## src/rtl/ps2_key_decoder.sv

```systemverilog
// ps2_key_decoder: PS/2 set-2 scan-code stream to held space/right/left key levels
module ps2_key_decoder #(
  parameter int unsigned TIMEOUT_CYCLES = 2_000_000,
  parameter logic [7:0]  CODE_SPACE     = 8'h29,
  parameter logic [7:0]  CODE_D         = 8'h23,
  parameter logic [7:0]  CODE_A         = 8'h1C,
  parameter logic [7:0]  CODE_ARR_R     = 8'h74,
  parameter logic [7:0]  CODE_ARR_L     = 8'h6B
) (
  input  logic       clk,
  input  logic       rst_n,
  input  logic       rx_valid_i,
  input  logic [7:0] rx_data_i,
  output logic       key_space_o,
  output logic       key_right_o,
  output logic       key_left_o,
  output logic       key_event_o
);
  localparam int unsigned   TW       = $clog2(TIMEOUT_CYCLES + 1);
  localparam logic [TW-1:0] TMO_LAST = TW'(TIMEOUT_CYCLES - 1);
  typedef enum logic [2:0] {IDLE, EXT, BRK, EXT_BRK, SKIP} state_e;
  state_e        state_q, state_d;
  logic [TW-1:0] cnt_q, cnt_d;
  logic [2:0]    skip_q, skip_d;
  logic [4:0]    flg_q, flg_d;
  logic [2:0]    out_q, out_d;
  logic          evt_q, evt_d;
  logic          pre, mk, bk, ext;
  logic [4:0]    sel;
  assign pre = rx_data_i == 8'hE0 || rx_data_i == 8'hF0;
  always_comb begin
    state_d = state_q;
    cnt_d   = cnt_q;
    skip_d  = skip_q;
    mk      = 1'b0;
    bk      = 1'b0;
    ext     = 1'b0;
    if (rx_valid_i) begin
      cnt_d = '0;
      if (rx_data_i == 8'hAA) begin
        state_d = IDLE;
        skip_d  = '0;
      end else begin
        case (state_q)
          IDLE: begin
            state_d = rx_data_i == 8'hE0 ? EXT : rx_data_i == 8'hF0 ? BRK : rx_data_i == 8'hE1 ? SKIP : IDLE;
            skip_d  = rx_data_i == 8'hE1 ? 3'd7 : 3'd0;
            mk      = state_d == IDLE && !(rx_data_i inside {8'hFA, 8'hFE, 8'hEE, 8'h00, 8'hFF});
          end
          EXT: begin
            state_d = rx_data_i == 8'hF0 ? EXT_BRK : rx_data_i == 8'hE0 ? EXT : IDLE;
            mk      = !pre;
            ext     = 1'b1;
          end
          BRK: begin
            state_d = IDLE;
            bk      = !pre;
          end
          EXT_BRK: begin
            state_d = IDLE;
            bk      = !pre;
            ext     = 1'b1;
          end
          SKIP: begin
            state_d = skip_q <= 3'd1 ? IDLE : SKIP;
            skip_d  = skip_q <= 3'd1 ? 3'd0 : skip_q - 3'd1;
          end
          default: state_d = IDLE;
        endcase
      end
    end else if (state_q != IDLE) begin
      // an abandoned prefix is dropped, but keys already held stay held
      cnt_d = cnt_q == TMO_LAST ? '0 : cnt_q + 1'b1;
      if (cnt_q == TMO_LAST) begin
        state_d = IDLE;
        skip_d  = '0;
      end
    end else begin
      cnt_d = '0;
    end
    sel   = {ext && rx_data_i == CODE_ARR_L, ext && rx_data_i == CODE_ARR_R,
             !ext && rx_data_i == CODE_A, !ext && rx_data_i == CODE_D, !ext && rx_data_i == CODE_SPACE};
    flg_d = rx_valid_i && rx_data_i == 8'hAA ? 5'd0 : mk ? flg_q | sel : bk ? flg_q & ~sel : flg_q;
    out_d = {flg_d[0], flg_d[1] | flg_d[3], flg_d[2] | flg_d[4]};
    evt_d = out_d != out_q;
  end
  always_ff @(posedge clk or negedge rst_n) begin
    if (!rst_n) begin
      state_q <= IDLE;
      cnt_q   <= '0;
      skip_q  <= '0;
      flg_q   <= '0;
      out_q   <= '0;
      evt_q   <= 1'b0;
    end else begin
      state_q <= state_d;
      cnt_q   <= cnt_d;
      skip_q  <= skip_d;
      flg_q   <= flg_d;
      out_q   <= out_d;
      evt_q   <= evt_d;
    end
  end
  assign {key_space_o, key_right_o, key_left_o} = out_q;
  assign key_event_o = evt_q;
endmodule
```

## config.mk

```make
export PLATFORM = asap7
export DESIGN_NAME = ps2_key_decoder
export DESIGN_NICKNAME = d
export VERILOG_FILES = /design/src/rtl/ps2_key_decoder.sv
export SDC_FILE = /design/constraint.sdc
export NUM_CORES = 1
export LEC_CHECK = 0
export ABC_CLOCK_PERIOD_IN_PS = 340
export BUFFER_PORTS_ARGS = -buffer_cell BUFx4_ASAP7_75t_R
export CAP_MARGIN = 20
export CORE_UTILIZATION = 35
export CORNER = BC
export CTS_CLUSTER_DIAMETER = 25
export CTS_CLUSTER_SIZE = 14
export DETAILED_ROUTE_END_ITERATION = 10
export HOLD_SLACK_MARGIN = 3.0
export SLEW_MARGIN = 20
export SYNTH_ARGS = -nofsm -noshare
export SYNTH_HDL_FRONTEND = slang
export SYNTH_SLANG_ARGS = --single-unit
export TNS_END_PERCENT = 1
```

## constraint.sdc

```tcl
# times in ps, capacitances in fF
create_clock -name clk -period 340 [get_ports clk]
set_input_delay 51 -clock clk [delete_from_list [all_inputs] [get_ports clk]]
set_output_delay 51 -clock clk [all_outputs]
set_load 10 [all_outputs]
```

==> out/metrics.cfg, run 1 <==
[global_route]
use_m3_pct = 9.82
grtUsageTotal_pct = 5.12
grt_use_m2_pct = 12.7
m4_usage_pct = 1.12
globalRoute.busiestLayer = M2
grt_pass1_vias = 1955
gr-total-overflow = 0
grt_pass1_wl_um = 869
grt_max_degree = 36

[synthesis]
synth_ff_type = DFFASRHQNx1
yosysTopAreaCell = DFFASRHQNx1
ys_seq_area_share_pct = 43.3
syn_inst = 222
async_reset_ff_share_pct = 100
ys_types = 32
synthesis.area_um2 = 30.6
ys_seq_elements = 35
synthTopCellsByArea = DFFASRHQNx1 (43%), AND3x1 (6.9%), NAND2x1 (6.3%)
synth_top_area_share_pct = 43.3
synth_warnings = 1
syn_avg_cell_area_um2 = 0.138

[route]
drtIter0Drc = 68
num_vias = 2125
viasPerCell = 6.25
wl_um = 521
wl_per_cell_um = 1.53
final_antenna_net_count = 0
drc = 0
dr.pass1.iters = 4

[place]
placed_cell_area_um2 = 35.1
dp_slack_ps = 22.0
port_buffers = 14
globalplace.congestion = 0.514
hpwl_um = 376

[worst_setup_path]
crit_path_max_fanout = 5
path_class = reg2reg
startpoint_type = flip-flop
critPathSlowestCell = DFFASRHQNx1
slowest_delay_ps = 55
critPathArrivalTime_ps = 350
crit_path_end_kind = flip-flop
path_cells = OR5x1 -> OR5x1 -> OR4x2 -> OR4x2 -> OR3x2 -> OR3x2 -> XNOR2x1 -> AND2x2
cp_data_required_time_ps = 368
reg2regPathDepth = 8

[sta]
setup_viol = 0
fin_worst_skew_ps = 4.03
timing.final.crit_share_pct = 94.9
slew_headroom_pct = 77.9
worst_pin_slew_ps = 70.6
hold_viol = 0
setup_tns_ps = 0
rsz0062_at_grt = false
max_freq_mhz = 3100
min_period_ps = 323
slew_violations = 0
fin_ws_ps = 17.3

[power_and_ir_drop]
p_per_area_nw_per_um2 = 6950
power.leakage_nw = 17.9
irDropWorstVdd_v = 0.00284
power_mw = 0.249

[clock_tree]
clock-root-buffer = BUFx2
cts_made_buffers = 5
cts_tree = built
postCtsSetupRepairBufs = 0
clk_pin_slew_ps = 26
clock_latency_ps = 40
cts.sinks = 35
ctsLongestPathBuffers = 2
htree_levels = 2
ctsHoldBuffers = 0
cts_resized = 0

[cells_and_area]
nets = 282
fillers = 451
drive_gt1_share_pct = 23.2
final_cell_mix = DFFASRHQNx1 (35), TIEHIx1 (35), INVx1 (26)
diodes = 0
area_growth_pct = 17.1
final_area_um2 = 35.9

[flow_run]
maxCapViolations = 0

[status]
status = completed

[floorplan]
coreArea_um2 = 85.3
io-pin-count = 15
die_h_um = 11.4
fp.dieArea_um2 = 129
die_w_um = 11.4
start_util_pct = 35.9
placementRows = 34

[min_path]
hold_class = in2async

==> registers in the layout (all words and copies together) (netlist names) <==
register / cells
state_q: 3
out_q: 2
skip_q: 3
flg_q: 5
key_event_o: 1
cnt_q: 21
==> per-layer routing <==
layer	vias up	routed length [µm]
M1	840	-
M2	1191	225
M3	77	255
M4	17	25
M5	0	15
M6	0	0
M7	-	0
==> critical path, delay by kind of cell, from the launching register on <==
| kind | cells | cell delay [ps] |
|---|---|---|
| xor+xnor | 1 | 9 |
| simple gates | 7 | 245 |
| flops | 1 | 55 |
==> kinds of logic after synthesis <==
kind of cell,synth area share [%]
AND/OR/NAND/NOR,36.1
buffers and inverters,5.38
AO/OA/AOI/OAI,11.9
XOR/XNOR,3.19
flip-flops,43.3
other,0.143
==> worst paths after layout <==
check	slack, ps	to	from
worst max-delay path	17	cnt_q[20]$_DFF_PN0_	cnt_q[1]$_DFF_PN0_
worst min-delay path	16	out_q[1]$_DFF_PN0_	rst_n
worst max register to register	17	cnt_q[20]$_DFF_PN0_	cnt_q[1]$_DFF_PN0_
worst min register to register	44	skip_q[2]$_DFFE_PN0P_	skip_q[2]$_DFFE_PN0P_
max in group asynchronous	302	state_q[0]$_DFFE_PN0P_	rst_n
min in group clk	44	skip_q[2]$_DFFE_PN0P_	skip_q[2]$_DFFE_PN0P_
==> area by class of cell <==
class	instances	area, µm²	area share [%]
clock buffers	6	0.598	1.67
multi-input cells	153	15.7	43.7
well taps	68	1.98	5.52
inverters	26	1.14	3.17
tie cells	35	1.53	4.26
flip-flops and latches	35	13.3	37.0
repair buffers	15	1.52	4.22
clock inverters	2	0.175	0.487
==> report_power, final <==
group	switching, mW	internal [mW]	leakage, nW
combinational	0.0294	0.0178	13.7
sequential	0.00184	0.0978	3.64
clock	0.0586	0.0440	0.576
total	0.0898	0.160	17.9
==> stage by stage <==
step	hold slack, ps	utilization (%)	instances
6_report	16.3	42.1	340
5_1_grt	15.5	42.1	340
4_1_cts	19.0	42.1	340
3_5_place_dp	44.1	41.2	332
3_3_place_gp	43.2	41.2	332
2_1_floorplan	34.1	-	256
==> synth_stat cells (5+ instances only) <==
library cell / instances
BUFx2: 7
INVx1: 26
AND5x1: 6
DFFASRHQNx1: 35
OR3x1: 6
NAND2x1: 22
AND3x1: 24
AO21x1: 12
NOR2x1: 9
OR5x1: 5
AND4x1: 8
AND2x2: 9
OA21x2: 5
OR2x2: 6
Note: power is estimated with default switching activity, not from simulation.
==> inputs of run 2 (changes only) <==
Settings changed: CORE_ASPECT_RATIO set to 1.2, PLACE_DENSITY_LB_ADDON set to 0.3.
==> run 2 against run 1 <==
Compared with the run above:
- highest routed layer unchanged
- die area up 0.12%
- largest power group is now registers
- count of clock-buffer cells in the layout rose by 1
- sequential share of layout area decreased by 0.21 points
- global-route usage up 0.057 points
==> out/metrics.cfg, run 2 (same netlist as run 1, synthesis figures left out) <==
[clock_tree]
cts_tree = built
cts_resized = 0
clk_pin_slew_ps = 25
htree_levels = 2
cts_made_buffers = 5
clock_latency_ps = 39
postCtsSetupRepairBufs = 0
ctsHoldBuffers = 0
ctsLongestPathBuffers = 2
cts.sinks = 35
clock-root-buffer = BUFx2

[floorplan]
die_w_um = 10.5
io-pin-count = 15
start_util_pct = 36.2
fp.dieArea_um2 = 129
die_h_um = 12.3
coreArea_um2 = 84.7
placementRows = 37

[global_route]
grt_pass1_vias = 2031
grt_max_degree = 36
gr-total-overflow = 0
grt_pass1_wl_um = 881
grtUsageTotal_pct = 5.18

[place]
port_buffers = 14
hpwl_um = 391
globalplace.congestion = 0.512

[power_and_ir_drop]
power.leakage_nw = 18.0
pwr-share-clk_pct = 38.8
p_int_mw = 0.155
power_mw = 0.240
seq_power_share_pct = 41.6
combPwrFrac_pct = 19.6
p_per_area_nw_per_um2 = 6640
switching_share_pct = 35.4
switching_power_mw = 0.0850
irDropWorstVdd_v = 0.00157

[sta]
fin_worst_skew_ps = 3.33
setup_viol = 0
max_freq_mhz = 3180
hold_viol = 0
worst_pin_slew_ps = 80.0
slew_headroom_pct = 75.0
min_period_ps = 314
rsz0062_at_grt = false
slew_violations = 0
timing.final.crit_share_pct = 92.4
setup_tns_ps = 0

[route]
wl_um = 506
wl_per_cell_um = 1.46
drc = 0
dr.pass1.iters = 4
num_vias = 2090
drtIter0Drc = 45
final_antenna_net_count = 0
viasPerCell = 6.02

[cells_and_area]
top_register = cnt_q
drive_gt1_share_pct = 23.4
diodes = 0
seqCellArea_um2 = 13.3
nets = 283
multiInputGateArea_um2 = 15.7
fillers = 440
area_growth_pct = 17.8
final_cell_mix = DFFASRHQNx1 (35), TIEHIx1 (35), INVx1 (26)
largest_reg_flops = 21
utilization_pct = 42.6
reg.largest.list = cnt_q: 21 flops, flg_q: 5 flops

[worst_setup_path]
critPathArrivalTime_ps = 340
crit_path_end_kind = flip-flop
path_class = reg2reg
startpoint_type = flip-flop
cp_data_required_time_ps = 366
crit_path_max_fanout = 5

[flow_run]
maxCapViolations = 0

[min_path]
hold_class = in2async

[status]
status = completed

## run 2: changes by cell type in the layout (fill, tap and decap cells not counted)
cell and change:
BUFx3 +1, BUFx8 +1, BUFx2 +1, INVx3 -1, BUFx12 -1
## run 2: critical path: stages, from the launching register on
cell and delay [ps]:
DFFASRHQNx1 56, OR5x1 38, OR5x1 45, OR4x2 40, OR4x2 37, OR3x2 31, OR3x2 28, XNOR2x1 9
AND2x2 16
## run 2: area by class of cell
type                            instances  share of cell area, %
Tie cell                               35                   4.24
Inverter                               26                   3.15
Clock buffer                            7                   1.70
Multi-Input combinational cell        153                   43.5
Timing Repair Buffer                   16                   4.44
Clock inverter                          1                  0.283
Tap cell                               74                   5.98
Sequential cell                        35                   36.8
## run 2: final timing paths
| path | from | end | slack (ps) | cells past startpoint |
|---|---|---|---|---|
| min reg2reg | skip_q[2]$_DFFE_PN0P_ | skip_q[2]$_DFFE_PN0P_ | 44 | 1 |
| min | rst_n | cnt_q[13]$_DFF_PN0_ | 17 | 1 |
| max in group asynchronous | rst_n | cnt_q[8]$_DFF_PN0_ | 299 | 1 |
| max | cnt_q[1]$_DFF_PN0_ | cnt_q[20]$_DFF_PN0_ | 26 | 8 |
| max reg2reg | cnt_q[1]$_DFF_PN0_ | cnt_q[20]$_DFF_PN0_ | 26 | 8 |
| min in group clk | rx_valid_i | cnt_q[1]$_DFF_PN0_ | 44 | 3 |
## run 2: power by group through the flow
stage	logic (mW)	clock network (mW)	registers, mW
after global routing	0.0497	0.0995	0.100
after detailed placement	0.0472	0	0.103
final	0.0471	0.0931	0.0997
after CTS	0.0472	0.0948	0.0997
after global placement	0.0470	0	0.103
after floorplan	0.0334	0	0.103
## run 2: routing by layer
metal	up-vias	GRT usage, %	share of wire (%)	wire (µm)
M2	1174	10.4	37	189
M1	842	-	-	-
M5	0	2.00	2.6	13
M3	66	11.3	54	275
M4	8	1.45	5.5	28
M7	-	0	0	0
M6	0	0	0	0
## run 2: stage by stage
step / hold WS, ps / setup slack [ps] / cells / cell area (µm²)
2_1_floorplan: 34.1 / 28.5 / 256 / 32.1
3_3_place_gp: 42.9 / 35.9 / 339 / 35.4
3_5_place_dp: 43.0 / 32.5 / 339 / 35.4
4_1_cts: 20.7 / 28.3 / 347 / 36.1
5_1_grt: 19.5 / 21.5 / 347 / 36.1
6_report: 16.9 / 25.9 / 347 / 36.1
==> inputs of run 3 (changes only) <==
Settings changed: ABC_AREA set to 1, CAP_MARGIN 20 to not set.
==> run 3 against run 2 <==
Compared with the run above:
- non-clock buffer count is 2 lower
- critical path depth is 2 higher
- power up 14%
- area after synthesis is 24% higher
- cell count is 25% higher
- design area grew 20%
- sequential share of layout area down 6.1 points
- first-iteration DRC count down 16%
- clock skew decreased by 1.2 ps
- via count up 18%
- largest power group is now the clock network
==> out/metrics.cfg, run 3 <==
[sta]
fin_worst_skew_ps = 2.09
fin_ws_ps = 84.9
slew_headroom_pct = 78.8
hold_viol = 0
setup_viol = 0
timing.final.crit_share_pct = 75.0
slew_violations = 0
max_freq_mhz = 3920
min_period_ps = 255
rsz0062_at_grt = false
worst_pin_slew_ps = 67.7
setup_tns_ps = 0

[clock_tree]
cts_tree = built
clock-root-buffer = BUFx4
cts.sinks = 35
postCtsSetupRepairBufs = 0
ctsHoldBuffers = 0
ctsLongestPathBuffers = 2
cts_resized = 0
htree_levels = 2
cts_made_buffers = 5
clock_latency_ps = 40
clk_pin_slew_ps = 15

[place]
port_buffers = 14
hpwl_um = 469
globalplace.congestion = 0.559
dp_slack_ps = 85.2

[synthesis]
syn_inst = 305
yosysTopAreaCell = DFFASRHQNx1
ys_types = 32
synthTopCellsByArea = DFFASRHQNx1 (35%), NAND2x1 (10%), NOR2x1 (8.1%)
synth_top_area_share_pct = 35.0
ys_seq_elements = 35
async_reset_ff_share_pct = 100
synthesis.area_um2 = 37.9
yosysMostFrequentCell = INVx1
synth_common_cells = INVx1 (49), NAND2x1 (45), DFFASRHQNx1 (35), NOR2x1 (35), AND3x1 (28)
synth_warnings = 1
ys_seq_area_share_pct = 35.0
syn_avg_cell_area_um2 = 0.124
synth_ff_type = DFFASRHQNx1

[power_and_ir_drop]
power_mw = 0.274
p_per_area_nw_per_um2 = 6340
irDropWorstVdd_v = 0.00225
power.leakage_nw = 21.6

[route]
viasPerCell = 5.69
num_vias = 2474
wl_um = 595
final_antenna_net_count = 0
wl_per_cell_um = 1.37
m3_length_um = 316
drtIter0Drc = 38
dr.pass1.iters = 3
drc = 0
wl_m4_um = 19
m2Wirelength_um = 248

[worst_setup_path]
startpoint_type = flip-flop
critPathSlowestCell = DFFASRHQNx1
crit-reg2reg-launch = state_q[1]$_DFFE_PN0P_
crit_path_max_fanout = 8
critical_path_depth = 10
critPathArrivalTime_ps = 284
critPathBufInv = 1
r2r_end = key_event_o$_DFF_PN0_
r2r_slack_ps = 85
crit_path_end_kind = flip-flop
path_class = reg2reg
cpMostUsedCell = OAI21x1
cp_data_required_time_ps = 369
reg2regPathDepth = 10
cp-startpoint = state_q[1]$_DFFE_PN0P_
slowest_delay_ps = 60
endpoint = key_event_o$_DFF_PN0_
path_cells = AND2x2 -> NAND2x1 -> INVx1 -> OAI21x1 -> NOR3x1 -> OAI21x1 -> OAI22x1 -> OAI21x1 -> XOR2x2 -> NAND2x2
cp_top_family = compound AO/OA/AOI/OAI gates

[floorplan]
fp.dieArea_um2 = 154
placementRows = 41
io-pin-count = 15
die_w_um = 11.5
coreArea_um2 = 105
start_util_pct = 36.2
die_h_um = 13.4

[cells_and_area]
final_cell_mix = INVx1 (49), NAND2x1 (45), NOR2x1 (35), DFFASRHQNx1 (35), TIEHIx1 (35)
reg.largest.list = cnt_q: 21 flops, flg_q: 5 flops
largest_reg_flops = 21
final_common_cell = INVx1
diodes = 0
drive_gt1_share_pct = 17.3
top_register = cnt_q
nets = 364
area_growth_pct = 14.2
utilization_pct = 41.3

[status]
status = completed

[global_route]
grt_pass1_wl_um = 1030
gr-total-overflow = 0
grt_pass1_vias = 2330
grtUsageTotal_pct = 4.88
grt_max_degree = 36

[flow_run]
maxCapViolations = 0

[min_path]
hold_class = in2async

## run 3: cell types whose count changed after synthesis, moves of 7 or more
cell and delta:
NOR2x1 +26, INVx1 +23, NAND2x1 +23, OAI21x1 +14
AOI21x1 +12, NOR2x2 +7
## run 3: stage by stage
stage / cell area, µm² / cells / hold slack (ps)
floorplan: 39.4 / 339 / 34.1
global placement: 42.3 / 428 / 42.6
detailed placement: 42.3 / 428 / 43.4
CTS: 43.2 / 435 / 21.2
global route: 43.2 / 435 / 19.4
finish: 43.2 / 435 / 20.7
## run 3: layout make-up
class                   instances  area (µm²)
fillers                       541        61.4
multi-input cells             206        21.1
flip-flops and latches         35        13.3
inverters                      56        2.57
well taps                      82        2.39
tie cells                      35        1.53
repair buffers                 14        1.43
clock buffers                   7       0.919
## run 3: cells by family after synthesis
group,after synthesis,share of synthesized area (%)
and+or+nand+nor,153,40.0
buffers and inverters,63,9.05
AOI/OAI and AO/OA,49,14.2
DFF,35,35.0
xor gates and xnor gates,4,1.69
other,1,0.115
## run 3: worst min path at each step
| stage | start | endpoint | slack, ps | cells after the start |
|---|---|---|---|---|
| 2_1_floorplan | rst_n | cnt_q[0]$_DFF_PN0_ | 34 | 0 |
| 3_3_place_gp | skip_q[2]$_DFFE_PN0P_ | skip_q[2]$_DFFE_PN0P_ | 43 | 1 |
| 3_5_place_dp | skip_q[2]$_DFFE_PN0P_ | skip_q[2]$_DFFE_PN0P_ | 43 | 1 |
| 4_1_cts | rst_n | cnt_q[2]$_DFF_PN0_ | 21 | 1 |
| 5_1_grt | rst_n | cnt_q[2]$_DFF_PN0_ | 19 | 1 |
| 6_report | rst_n | cnt_q[2]$_DFF_PN0_ | 21 | 1 |
## run 3: worst reg2reg max path: cells and delay by family (launching register included)
kind / cells / stage delay [ps]
XOR/XNOR: 1 / 24
buffers and inverters: 1 / 25
AND/OR/NAND/NOR: 4 / 62
flip-flops: 1 / 60
AO/OA/AOI/OAI: 4 / 73
## run 3: per-layer routing
layer | global-route usage, % | part of all wire (%) | up-vias
M7 | 0 | 0 | -
M1 | - | - | 1030
M3 | 10.6 | 53 | 66
M2 | 11.2 | 42 | 1362
M4 | 0.900 | 3.2 | 16
M5 | 0.990 | 1.5 | 0
M6 | 0 | 0 | 0
## run 3: power by group
| group | internal [mW] | switching [mW] | leakage, nW |
|---|---|---|---|
| clock network | 0.0681 | 0.0487 | 0.761 |
| logic | 0.0178 | 0.0407 | 17.3 |
| registers | 0.0966 | 0.00214 | 3.62 |
| total | 0.182 | 0.0916 | 21.6 |
